## src/rtl/sample_expander_v2.sv

```systemverilog
// sample_expander_v2: two-stage valid/ready expander that left-justifies WIDTH_IN samples onto a wider grid.
module sample_expander_v2 #(
    parameter int   WIDTH_IN      = 16,
    parameter int   WIDTH_OUT_MAX = 32,
    parameter logic IS_SIGNED     = 1'b1
) (
    input  logic                     clk,
    input  logic                     rst_n,
    input  logic                     ena,
    input  logic [5:0]               width_out,
    input  logic                     s_valid,
    output logic                     s_ready,
    input  logic [WIDTH_IN-1:0]      s_data,
    output logic                     m_valid,
    input  logic                     m_ready,
    output logic [WIDTH_OUT_MAX-1:0] m_data,
    output logic                     cfg_err
);
    localparam int SW = $clog2(WIDTH_OUT_MAX - WIDTH_IN + 1);
    localparam logic [SW-1:0] SH_MAX = SW'(WIDTH_OUT_MAX - WIDTH_IN);

    logic                     v1_q, v1_d;
    logic [WIDTH_IN-1:0]      d1_q, d1_d;
    logic [SW-1:0]            sh1_q, sh1_d;
    logic                     mv_q, mv_d;
    logic [WIDTH_OUT_MAX-1:0] md_q, md_d;
    logic                     err_q, err_d;
    logic                     lo, hi, in_fire, s1_load, s2_load;
    logic [SW-1:0]            sh_in;
    logic [WIDTH_OUT_MAX-1:0] ext;

    assign s_ready = ena & rst_n & (!v1_q | !mv_q | m_ready);
    assign m_valid = mv_q;
    assign m_data  = md_q;
    assign cfg_err = err_q;

    // Clamp the requested width into a shift, extend and shift the staged sample, and advance both stages.
    always_comb begin
        lo      = {1'b0, width_out} < 7'(WIDTH_IN);
        hi      = {1'b0, width_out} > 7'(WIDTH_OUT_MAX);
        sh_in   = lo ? '0 : hi ? SH_MAX : SW'(width_out - 6'(WIDTH_IN));
        in_fire = s_valid & s_ready;
        s2_load = ena & (!mv_q | m_ready);
        s1_load = ena & (!v1_q | s2_load);
        ext     = {{(WIDTH_OUT_MAX - WIDTH_IN){IS_SIGNED & d1_q[WIDTH_IN-1]}}, d1_q};
        v1_d    = s1_load ? in_fire : v1_q;
        d1_d    = in_fire ? s_data : d1_q;
        sh1_d   = in_fire ? sh_in : sh1_q;
        mv_d    = s2_load ? v1_q : mv_q;
        md_d    = (s2_load & v1_q) ? ext << sh1_q : md_q;
        err_d   = err_q | (in_fire & (lo | hi));
    end

    // Pipeline and sticky error registers; reset discards both stages.
    always_ff @(posedge clk) begin
        if (!rst_n) begin
            v1_q  <= 1'b0;
            d1_q  <= '0;
            sh1_q <= '0;
            mv_q  <= 1'b0;
            md_q  <= '0;
            err_q <= 1'b0;
        end else begin
            v1_q  <= v1_d;
            d1_q  <= d1_d;
            sh1_q <= sh1_d;
            mv_q  <= mv_d;
            md_q  <= md_d;
            err_q <= err_d;
        end
    end
endmodule
```

## config.mk

```make
export PLATFORM = ihp-sg13g2
export DESIGN_NAME = sample_expander_v2
export DESIGN_NICKNAME = d
export VERILOG_FILES = /design/src/rtl/sample_expander_v2.sv
export SDC_FILE = /design/constraint.sdc
export NUM_CORES = 1
export LEC_CHECK = 0
export BUFFER_PORTS_ARGS = -buffer_cell sg13g2_buf_2
export CAP_MARGIN = 15
export CORE_UTILIZATION = 55
export CTS_CLUSTER_DIAMETER = 40
export CTS_CLUSTER_SIZE = 7
export DETAILED_ROUTE_END_ITERATION = 6
export HOLD_SLACK_MARGIN = 0.03
export PLACE_DENSITY_LB_ADDON = 0.15
export SLEW_MARGIN = 10
export SYNTH_ARGS = -nofsm -noshare
export SYNTH_HDL_FRONTEND = slang
export SYNTH_SLANG_ARGS = --single-unit
```

## constraint.sdc

```tcl
create_clock -name clk -period 1.59 [get_ports clk]
set_clock_uncertainty 0.2 [all_clocks]
set_input_delay 0.2385 -clock clk [delete_from_list [all_inputs] [get_ports clk]]
set_output_delay 0.2385 -clock clk [all_outputs]
set_load 0.02 [all_outputs]
```

## ihp-sg13g2_excerpts/config.mk

```make
# From ihp-sg13g2/config.mk (excerpt)
# A value set with ?= is a default, which the design's own settings replace.
export DONT_USE_CELLS += \
sg13g2_lgcp_1 \
sg13g2_sighold \
sg13g2_slgcp_1 \
sg13g2_dfrbp_2
export IO_PLACER_V ?= Metal2
export IO_PLACER_H ?= Metal3
export CORE_MARGIN ?= 17.5
export PLACE_DENSITY ?= 0.65
export MIN_ROUTING_LAYER    ?= Metal2
export MAX_ROUTING_LAYER    ?= Metal5
```

## ihp-sg13g2_excerpts/tech.lef

```lef
# From ihp-sg13g2/lef/sg13g2_tech.lef (excerpt)
LAYER Metal2
  TYPE ROUTING ;
  DIRECTION VERTICAL ;
  PITCH 0.48 ;
  WIDTH 0.20 ;
END Metal2
LAYER Metal3
  TYPE ROUTING ;
  DIRECTION HORIZONTAL ;
  PITCH 0.42 ;
  WIDTH 0.20 ;
END Metal3
LAYER Metal4
  TYPE ROUTING ;
  DIRECTION VERTICAL ;
  PITCH 0.48 ;
  WIDTH 0.20 ;
END Metal4
LAYER Metal5
  TYPE ROUTING ;
  DIRECTION HORIZONTAL ;
  PITCH 0.42 ;
  WIDTH 0.20 ;
END Metal5
# From ihp-sg13g2/lef/sg13g2_stdcell.lef (excerpt)
SITE CoreSite
  CLASS CORE ;
  SIZE 0.48 BY 3.78 ;
END CoreSite
```

## ihp-sg13g2_excerpts/setRC.tcl

```tcl
# From ihp-sg13g2/setRC.tcl (excerpt)
# kohm/um and pF/um, for estimates until the routed wires are extracted.
set_layer_rc -layer Metal2 -resistance 2.53519E-03 -capacitance 1.69121E-04
set_layer_rc -layer Metal3 -resistance 1.54329E-03 -capacitance 1.82832E-04
set_layer_rc -layer Metal4 -resistance 6.31424E-04 -capacitance 1.66454E-04
set_layer_rc -layer Metal5 -resistance 6.84051E-04 -capacitance 8.57431E-05
set_wire_rc -signal -resistance 2.07259E-03 -capacitance 1.73072E-04
set_wire_rc -clock -resistance 2.48603E-03 -capacitance 1.44812E-04
```

## ihp-sg13g2_excerpts/cells.lib

```liberty
/* Parts of the Liberty data used for synthesis and timing (excerpt, values as in the source). It
   holds, for a selection of cell families, the type with the most total area after synthesis (run
   1). Some cells of the worst setup path after synthesis (run 1) are included. Some of that path's
   arcs have their delay table, with only the index points near the path's slews and loads. Where
   several tables fit an arc's edges, the slowest sets its delay; tables that set no delay on this
   path are left out. Everything else is left out. */
/* ihp-sg13g2/lib/sg13g2_stdcell_typ_1p20V_25C.lib */
library (sg13g2_stdcell_typ_1p20V_25C) {
  delay_model : table_lookup;
  capacitive_load_unit (1,pf);
  leakage_power_unit : "1pW";
  time_unit : "1ns";
  voltage_unit : "1V";
  input_threshold_pct_fall : 50;
  input_threshold_pct_rise : 50;
  nom_temperature : 25;
  nom_voltage : 1.2;
  output_threshold_pct_fall : 50;
  output_threshold_pct_rise : 50;
  slew_lower_threshold_pct_fall : 20;
  slew_lower_threshold_pct_rise : 20;
  slew_upper_threshold_pct_fall : 80;
  slew_upper_threshold_pct_rise : 80;
  operating_conditions (sg13g2_stdcell_typ_1p20V_25C) {
    process : 1;
    temperature : 25;
    voltage : 1.2;
  }
  lu_table_template (TIMING_DELAY_7x7ds1) {
    variable_1 : input_net_transition;
    variable_2 : total_output_net_capacitance;
  }
  cell (sg13g2_a221oi_1) {
    area : 14.5152;
    pin (Y) {
      direction : "output";
      function : "!((A1*A2)+(B1*B2)+C1)";
      timing () {
        related_pin : "A2";
        timing_sense : negative_unate;
        timing_type : combinational;
        when : "(A1 * B1 * !B2 * !C1)";
        cell_rise (TIMING_DELAY_7x7ds1) {
          index_1 ("0.0186, 0.0966");
          index_2 ("0.001, 0.0234");
          values ( \
            "0.118621, 0.318279", \
            "0.148888, 0.349803" \
          );
        }
      }
    }
    pin (A1) {
      direction : "input";
      capacitance : 0.00296655;
    }
    pin (A2) {
      direction : "input";
      capacitance : 0.00300247;
    }
    pin (B1) {
      direction : "input";
      capacitance : 0.00292453;
    }
    pin (B2) {
      direction : "input";
      capacitance : 0.00302059;
    }
    pin (C1) {
      direction : "input";
      capacitance : 0.0028559;
    }
  }
  cell (sg13g2_buf_16) {
    area : 45.36;
    pin (X) {
      direction : "output";
      function : "A";
      timing () {
        related_pin : "A";
        timing_sense : positive_unate;
        timing_type : combinational;
        cell_rise (TIMING_DELAY_7x7ds1) {
          index_1 ("0.0186, 0.0966, 0.174");
          index_2 ("0.001, 0.3744");
          values ( \
            "0.0559696, 0.129942", \
            "0.09361, 0.168776", \
            "0.118026, 0.195208" \
          );
        }
      }
    }
    pin (A) {
      direction : "input";
      capacitance : 0.0170499;
    }
  }
  cell (sg13g2_dfrbpq_1) {
    area : 48.9888;
    cell_leakage_power : 510.516;
    pin (Q) {
      direction : "output";
      function : "IQ";
      timing () {
        related_pin : "CLK";
        timing_sense : non_unate;
        timing_type : rising_edge;
        cell_rise (TIMING_DELAY_7x7ds1) {
          index_1 ("0.0186, 0.0966");
          index_2 ("0.001, 0.0234, 0.039");
          values ( \
            "0.156312, 0.221556, 0.264872", \
            "0.193883, 0.259702, 0.303134" \
          );
        }
      }
    }
    pin (CLK) {
      direction : "input";
      capacitance : 0.00276968;
    }
    pin (D) {
      direction : "input";
      capacitance : 0.00141962;
    }
    pin (RESET_B) {
      direction : "input";
      capacitance : 0.00508666;
    }
    ff (IQ,IQN) {
      clear : "RESET_B'";
      clocked_on : "CLK";
      next_state : "D";
    }
  }
  cell (sg13g2_mux2_1) {
    area : 18.144;
    cell_leakage_power : 246.339;
    pin (X) {
      direction : "output";
      function : "(!S*A0)+(S*A1)";
      timing () {
        related_pin : "A0";
        timing_sense : positive_unate;
        timing_type : combinational;
        cell_fall (TIMING_DELAY_7x7ds1) {
          index_1 ("0.0186, 0.0966");
          index_2 ("0.001, 0.0234, 0.039");
          values ( \
            "0.0971854, 0.171616, 0.209093", \
            "0.128783, 0.204304, 0.241968" \
          );
        }
      }
    }
    pin (A0) {
      direction : "input";
      capacitance : 0.00278055;
    }
    pin (A1) {
      direction : "input";
      capacitance : 0.00288461;
    }
    pin (S) {
      direction : "input";
      capacitance : 0.00505031;
    }
  }
  cell (sg13g2_mux2_2) {
    area : 19.9584;
    pin (X) {
      direction : "output";
      function : "(!S*A0)+(S*A1)";
      timing () {
        related_pin : "A1";
        timing_sense : positive_unate;
        timing_type : combinational;
        cell_fall (TIMING_DELAY_7x7ds1) {
          index_1 ("0.0186, 0.0966, 0.174");
          index_2 ("0.001, 0.0468");
          values ( \
            "0.117097, 0.20561", \
            "0.1503, 0.239162", \
            "0.178017, 0.268907" \
          );
        }
      }
      timing () {
        related_pin : "S";
        timing_sense : negative_unate;
        timing_type : combinational;
        when : "(A0 * !A1)";
        cell_fall (TIMING_DELAY_7x7ds1) {
          index_1 ("0.0186, 0.0966, 0.174");
          index_2 ("0.001, 0.0468");
          values ( \
            "0.15996, 0.238554", \
            "0.193317, 0.272163", \
            "0.214624, 0.293276" \
          );
        }
      }
    }
    pin (A0) {
      direction : "input";
      capacitance : 0.00277208;
    }
    pin (A1) {
      direction : "input";
      capacitance : 0.00287527;
    }
    pin (S) {
      direction : "input";
      capacitance : 0.00504218;
    }
  }
  cell (sg13g2_nor3_1) {
    area : 9.072;
    pin (Y) {
      direction : "output";
      function : "!(A+B+C)";
      timing () {
        related_pin : "A";
        timing_sense : negative_unate;
        timing_type : combinational;
        cell_fall (TIMING_DELAY_7x7ds1) {
          index_1 ("0.0186, 0.0966, 0.174");
          index_2 ("0.001, 0.0234, 0.039");
          values ( \
            "0.0278029, 0.0786997, 0.112268", \
            "0.0590057, 0.125673, 0.161481", \
            "0.0774816, 0.161785, 0.203353" \
          );
        }
      }
    }
    pin (A) {
      direction : "input";
      capacitance : 0.00301098;
    }
    pin (B) {
      direction : "input";
      capacitance : 0.00302226;
    }
    pin (C) {
      direction : "input";
      capacitance : 0.00289876;
    }
  }
  cell (sg13g2_o21ai_1) {
    area : 9.072;
    cell_leakage_power : 126.64;
    pin (Y) {
      direction : "output";
      function : "!((A1+A2)*B1)";
    }
    pin (A1) {
      direction : "input";
      capacitance : 0.00337155;
    }
    pin (A2) {
      direction : "input";
      capacitance : 0.0033406;
    }
    pin (B1) {
      direction : "input";
      capacitance : 0.00320963;
    }
  }
}
```

# Word level (Yosys, flattened, before mapping)
# Index checks and enable logic that the tools add are counted.
# Widths: inputs -> output; s select.
# totals
output_inout_bits,35
inputBits,27
register_bits,56
wordCells,27
# op_classes
n_bitwise,13
n_mux,2
addsub,1
n_shift,1
order_cmp,2
n_reduce_logical,2
# op_table
operator,count
$shl 32x5->32,1
$mux 5,2
$and 1x1->1,7
$gt 6x6->1 const B,1
$lt 6x5->1 const B,1
$or 1x1->1,6
$sub 5x5->5 const B,1
$logic_not 1->1,2

# Logic depth before layout (Yosys ltp)
# Gate-level depths: netlist (run 1).
# logic_depth
ltp_word,7
mapped_depth,8
depth_no_buf,5

# Worst setup path before layout (run 1)
# Ideal clock, no wire load.
# synth_timing
kind,register -> register
from,register sh1_q[1]
to,"register md_q[25], in the netlist m_data[25]"
required_time_ps,1266
n_path_buf,1
path_stages_with_launch,7
t_arrival_ps,963
slack_ps,303
path_cell_list,dfrbpq_1 -> buf_16 -> mux2_2 -> mux2_1 -> mux2_2 -> a221oi_1 -> nor3_1
# synth_via
elab_chain_len,1
# synth_rtl
element,line_no,text
from (decl),24,"logic [SW-1:0] sh1_q, sh1_d;"
from (signal assigned),59,sh1_q <= '0;
from (signal assigned),66,sh1_q <= sh1_d;
$shl 32x5->32,50,md_d = (s2_load & v1_q) ? ext << sh1_q : md_q;
to (signal assigned),68,md_q <= md_d;
to (decl),26,"logic [WIDTH_OUT_MAX-1:0] md_q, md_d;"
# No other way between the ends.
# A chain may end at the register's enable or synchronous reset.

# Final worst setup path (run 1)
# layout_timing
from,register sh1_q[0]
to,"register md_q[26], in the netlist m_data[26]"
# Same word-level chain as after synthesis.

# Use of the excerpt's cells after synthesis (run 1)
# synth_cells_by_type
cell_type,count,total_area_um2
dfrbpq_1,56,2743.4
mux2_1,35,635.0
o21ai_1,52,471.7
a221oi_1,7,101.6
mux2_2,5,99.8
buf_16,2,90.7
nor3_1,4,36.3
types not in the excerpt (27),274,2949.6
all cells,435,7128.1

# Cell delays on the worst setup path before layout (run 1)
# Ideal clock, no wire load.
# synth_launch
kind,register -> register
launch_clock_arrival_ns,0.0000
# synth_path_arcs
cell_type,arc,edges,input_transition_ns,load_pF,arc_delay_ns,out_arrival_ns
dfrbpq_1,CLK to Q,rise to rise,0.0000,0.0173,0.1948,0.1948
buf_16,A to X,rise to rise,0.0798,0.0658,0.0985,0.2934
mux2_2,S to X,rise to fall,0.0328,0.0108,0.1828,0.4762
mux2_1,A0 to X,fall to fall,0.0486,0.0058,0.1253,0.6015
mux2_2,A1 to X,fall to fall,0.0435,0.0123,0.1496,0.7511
a221oi_1,A2 to Y,fall to rise,0.0508,0.0030,0.1487,0.8998
nor3_1,A to Y,rise to fall,0.1082,0.0014,0.0631,0.9629
# synth_path_end
t_arrival_ns,0.9629
required_time_ns,1.2657
slack_ns,0.3028

==> reports/qor.csv, run 1 <==
metric,value,unit
die footprint,22200,um^2
Max-Cap Viols,0,
gpl congestion,0.484,
worst vdd ir,4520,uV
post-synthesis sequential area ratio,0.385,
Seq pwr share,0.704,
maximum clock frequency,0.656,GHz
"Cell Count, Final, Fillers Out",592,
Vias per Instance,6.04,
Cells after DPL,560,
Leak Pwr,292,nW
Pint,2.32,mW
"most used cell, CP",o21ai_1,
Synth Cell Area,7130,um^2
CP Data Required Time,1.51,ns
"slowest stage delay, CP",0.26,ns
Post-synth top flop,dfrbpq_1,
clk buf depth,2,
Mapped Cells,435,
Die Height,149,um
DRT Pass-1 Iters,4,
# setup viols final,0,
Logic pwr share,0.120,
GRT Residual Overflow,0,
clock slew seen by the registers of the worst setup and hold paths,0.05,ns
fraction of layout cells with a size suffix above 1,0.162,
setup TNS,0,ns
Net Sw Frac,0.175,
initial antenna violation count,0,
compound-gate portion of the synthesized area,0.147,
DRT iter0 DRCs,270,
worst endpoint data arrival time,1.45,ns
Least-Margin Pin Slew,0.280,ns
worst skew pair latency,0.24,ns
Num CTS Buffers,9,
P&R area growth vs syn,17.4,%
routed vias,3575,
largest net degree at the start of global routing,9,
Clock power frac,0.176,
Crit Path Class,flip-flop to flip-flop,
"Slew Viols, Final",0,
Relative slew margins,0.888,
clock root buffer master,buf_4,
Overall Global Routing Usage,0.0922,
Routed Metal2 length,7.74,mm
crit share post-route,0.958,
FP Rows,29,
H-tree lvl count,3,
n_diodes,0,
Ports,62,
Post-DP Area,7860,um^2
largest family of logic cells by synthesized area,simple AND/OR/NAND/NOR gates,
PD cells,336,nW/um^2
Metal3 wire length,5.91,mm
Post-DRT Antenna Nets,0,
worst min path class,input port to flip-flop,
nets,621,
Syn Area/Cell,16.4,um^2
vias in the first global route,3663,
number of port buffers,61,
core area,12400,um^2
Seq cells post-synth,56,
CTS tree,done,
XOR/XNOR share of the synthesized area,0,
Startpoint Class,flip-flop,
wire per inst,24.4,um
Ys Warns,1,
min cycle time layout,1.52,ns
first-pass GRT wire length,23.4,mm
final WL,14.5,mm
Crit. End Element,flip-flop,
Worst path slowest cell,o21ai_1,
Metal4 WL,796,um
Cell variety after synth,34,
pins over their fanout limit,0,
post-synthesis mux area share,0.167,
tap cells,0,
postcts setup bufs,0,
Initial Util,0.574,
CTS Sinks,56,
Sw Pwr,492,uW
post-route cell area,8370,um^2
RSZ-0062 raised after global routing,no,
Residual DRC,0,
crit path cell chain,buf_2 > buf_8 > buf_1 > o21ai_1 > o21ai_1 > a221oi_1 > a21o_1,
final hold vios,0,
critical path peak fanout,8,
Die X,149,um
simple-gate share of the synthesized area,0.183,
HPWL Detailed,11.5,mm
outcome,"finished, final reports clean",
worst paths after layout:
kind | to | slack, ns | from | cells past startpoint
worst min-delay path | sh1_q[4] | 0.05 | rst_n | 3
worst min register to register | cfg_err | 0.09 | cfg_err | 2
worst max register to register | m_data[26] | 0.07 | sh1_q[0] | 7
worst max-delay path | m_data[26] | 0.07 | sh1_q[0] | 7
area by class of cell:
| type | count | area (um^2) |
|---|---|---|
| clock buffers | 9 | 131 |
| fillers | 660 | 4050 |
| inverters | 24 | 134 |
| multi-input cells | 311 | 3540 |
| flip-flops and latches | 56 | 2750 |
| tie cells | 56 | 406 |
| repair buffers | 136 | 1410 |
state kept, by name, indices dropped and copies added, names as in the netlist:
| name | cells |
|---|---|
| cfg_err | 1 |
| sh1_q | 5 |
| m_valid | 1 |
| d1_q | 16 |
| v1_q | 1 |
| m_data | 32 |
power by group through the flow:
stage | clock network (mW) | logic, mW | registers [mW]
after floorplan | 0 | 0.231 | 2.00
after global placement | 0 | 0.293 | 2.01
after detailed placement | 0 | 0.296 | 2.01
after CTS | 0.522 | 0.331 | 1.98
after global routing | 0.571 | 0.371 | 1.99
final | 0.495 | 0.338 | 1.98
cells in the final DEF, fill, tap and decap left out:
cell,instances
nand4_1,2
nor2_2,2
tiehi,56
a21oi_2,1
nand2b_1,10
inv_2,2
buf_1,39
and2_1,12
nor4_1,1
buf_2,67
or2_2,1
dfrbpq_2,1
and4_1,2
nor3_1,4
mux4_1,12
a22oi_1,17
buf_8,5
nor2b_2,1
and3_1,1
buf_4,11
o21ai_1,52
nand3_1,33
a221oi_1,7
or2_1,8
a21oi_1,26
mux2_1,35
nand2_1,37
nor2b_1,10
inv_1,22
a21o_1,3
dfrbpq_1,55
or3_1,1
mux2_2,5
dlygate4sd3_1,23
nor2_1,28
critical path, delay by kind of cell, from the launching register on:
kind,cells,cell delay (ns)
AO/OA/AOI/OAI,4,0.63
buffers and inverters,3,0.38
flip-flops,1,0.20
cells in the mapped netlist (2+ instances only):
cell / n / area (um^2)
inv_1: 22 / 120
dfrbpq_1: 56 / 2740
nand4_1: 2 / 21.8
and4_1: 2 / 29.0
o21ai_1: 52 / 472
nand2b_1: 10 / 90.7
nand2_1: 37 / 269
buf_8: 13 / 307
a21o_1: 3 / 38.1
a221oi_1: 7 / 102
buf_4: 12 / 174
or2_1: 8 / 72.6
mux2_1: 35 / 635
nor3_1: 4 / 36.3
and2_1: 12 / 109
nand3_1: 33 / 299
a22oi_1: 17 / 184
nor2b_1: 10 / 90.7
a21oi_1: 26 / 236
nor2_1: 28 / 203
buf_1: 8 / 58.1
mux4_1: 12 / 457
nor2_2: 2 / 21.8
buf_2: 8 / 72.6
mux2_2: 5 / 99.8
buf_16: 2 / 90.7
inv_2: 2 / 14.5
cells by family (layout without fill, tap and decap cells):
logic type | count (synthesis) | in the layout
multiplexers | 52 | 52
buffers and inverters | 67 | 169
AND/OR/NAND/NOR | 153 | 153
AO/OA/AOI/OAI | 106 | 106
other | 1 | 56
flip-flops | 56 | 56
through the flow:
step	setup WS, ns	hold slack, ns	util	total power, mW
after detailed placement	0.0684	0.0766	0.633	2.31
after global placement	0.0850	0.0719	0.633	2.30
after floorplan	0.303	0.0864	-	2.23
final	0.0666	0.0457	0.674	2.82
after global routing	0.00162	0.0338	0.674	2.93
after CTS	0.0641	0.0325	0.674	2.83
per-layer routing:
metal	part of all wire	GRT usage	vias up
Metal1	-	-	1843
Metal2	0.53	0.246	1606
Metal3	0.41	0.133	121
Metal4	0.055	0.00250	5
Metal5	0.0018	0	-
what timing repair did:
action                     4_1_cts  5_1_grt
resized for setup                0        2
hold buffers                    23        0
hold endpoints to repair        22        0
setup endpoints to repair        0        6
Note: power is estimated with default switching activity, not from simulation.
==> run 2, diff against run 1 <==
Settings changed: CELL_PAD_IN_SITES_DETAIL_PLACEMENT set to 0, CELL_PAD_IN_SITES_GLOBAL_PLACEMENT set to 1, CORE_UTILIZATION 55 to 47.
==> run 2 against run 1 <==
Final area increased by 1.3%. Global-route usage fell by 0.78 points. First-iteration DRC count decreased by 26%. Sequential power about the same. Final cell count is 2.5% higher. Maximum frequency rose by 0.67%. Routed wire length rose by 5.8%. Critical path type is now input port to flip-flop.
==> reports/qor.csv, run 2 (synthesis gave the netlist of run 1 again) <==
metric,value,unit
critical path peak fanout,5,
worst endpoint data arrival time,1.42,ns
outcome,"finished, final reports clean",
HPWL Detailed,12.4,mm
routed vias,3549,
# setup viols final,0,
worst setup margin,0.0767,ns
Die Height,158,um
nets,636,
pins over their fanout limit,0,
CTS tree,done,
"Slew Viols, Final",0,
RSZ-0062 raised after global routing,no,
crit share post-route,0.952,
Ports,62,
Crit Path Class,input port to flip-flop,
CTS Sinks,56,
clock root buffer master,buf_4,
first-pass GRT wire length,24.0,mm
gpl congestion,0.493,
Crit. End Element,flip-flop,
DRT Pass-1 Iters,4,
fill cell count,848,
wire per inst,25.2,um
P&R area growth vs syn,19.0,%
Post-DRT Antenna Nets,0,
H-tree lvl count,3,
"commonest non-fill, non-tap cell in the layout",buf_2,
maximum clock frequency,0.661,GHz
FP Rows,32,
number of port buffers,61,
core area,14900,um^2
initial antenna violation count,0,
Max-Cap Viols,0,
largest net degree at the start of global routing,9,
max reg flops,32,
Num CTS Buffers,9,
Die X,158,um
DRT iter0 DRCs,201,
die footprint,25000,um^2
vias in the first global route,3642,
Vias per Instance,5.85,
final WL,15.3,mm
worst min path class,input port to flip-flop,
final hold vios,0,
tap cells,0,
PD cells,335,nW/um^2
Overall Global Routing Usage,0.0844,
Startpoint Class,input port,
Leak Pwr,437,nW
clock slew seen by the registers of the worst setup and hold paths,0.05,ns
Relative slew margins,0.904,
fraction of layout cells with a size suffix above 1,0.166,
setup TNS,0,ns
min cycle time layout,1.51,ns
n_diodes,0,
GRT Residual Overflow,0,
Initial Util,0.480,
Least-Margin Pin Slew,0.241,ns
Residual DRC,0,
most frequent cells in the layout,"buf_2 (72), tiehi (56), dfrbpq_1 (55), o21ai_1 (52), buf_1 (48)",
clk buf depth,2,
worst skew pair latency,0.25,ns
CP Data Required Time,1.50,ns
pre-CTS setup slack,0.110,ns
worst vdd ir,6980,uV
## run 2: repair_timing
| action | CTS | global route |
|---|---|---|
| setup buffers | 0 | 0 |
| resized for setup | 0 | 2 |
| endpoints found under the hold margin | 23 | 0 |
| hold buffers | 24 | 0 |
| setup endpoints to repair | 0 | 2 |
## run 2: power breakdown
group	switching, mW	total (mW)	internal, mW
Combinational	0.178	0.348	0.170
Clock	0.299	0.508	0.209
Sequential	0.0310	1.98	1.95
## run 2: worst max-delay path, cell delays in order
cell and delay (ns):
dlygate4sd3_1 0.36, buf_2 0.08, nand2b_1 0.13, and2_1 0.16
nor2_1 0.21, buf_1 0.15, nand2_1 0.06, o21ai_1 0.04
## run 2: final timing paths
| kind | startpoint | end | slack (ns) | cells after the start |
|---|---|---|---|---|
| worst max-delay path | m_ready | m_data[13] | 0.08 | 8 |
| worst min-delay path | ena | m_valid | 0.07 | 4 |
| worst max register to register | sh1_q[1] | m_data[6] | 0.11 | 7 |
| worst min register to register | m_data[16] | m_data[16] | 0.08 | 2 |
## run 2: per-layer routing
metal	share of wire	vias to the layer above	global-route usage	wire, um
Metal4	0.056	2	0.00531	852
Metal3	0.41	112	0.125	6340
Metal1	-	1866	-	-
Metal2	0.53	1569	0.218	8120
Metal5	0.00033	-	0	5
## run 2: final cells by class
cell class,instances,area [um^2],share of cell area
Multi-Input combinational cell,311,3540,0.418
Sequential cell,56,2750,0.324
Timing Repair Buffer,151,1520,0.180
Tie cell,56,406,0.0479
Inverter,24,134,0.0158
Clock buffer,9,131,0.0154
## run 2: stage by stage
| step | hold WS [ns] | util | cell area, um^2 | power [mW] | instances |
|---|---|---|---|---|---|
| after floorplan | 0.0864 | - | 7530 | 2.23 | 490 |
| after global placement | 0.0737 | 0.535 | 7950 | 2.31 | 573 |
| after detailed placement | 0.0793 | 0.535 | 7950 | 2.32 | 574 |
| after CTS | 0.0564 | 0.570 | 8480 | 2.86 | 607 |
| after global routing | 0.0668 | 0.571 | 8480 | 2.95 | 607 |
| final | 0.0695 | 0.571 | 8480 | 2.84 | 607 |
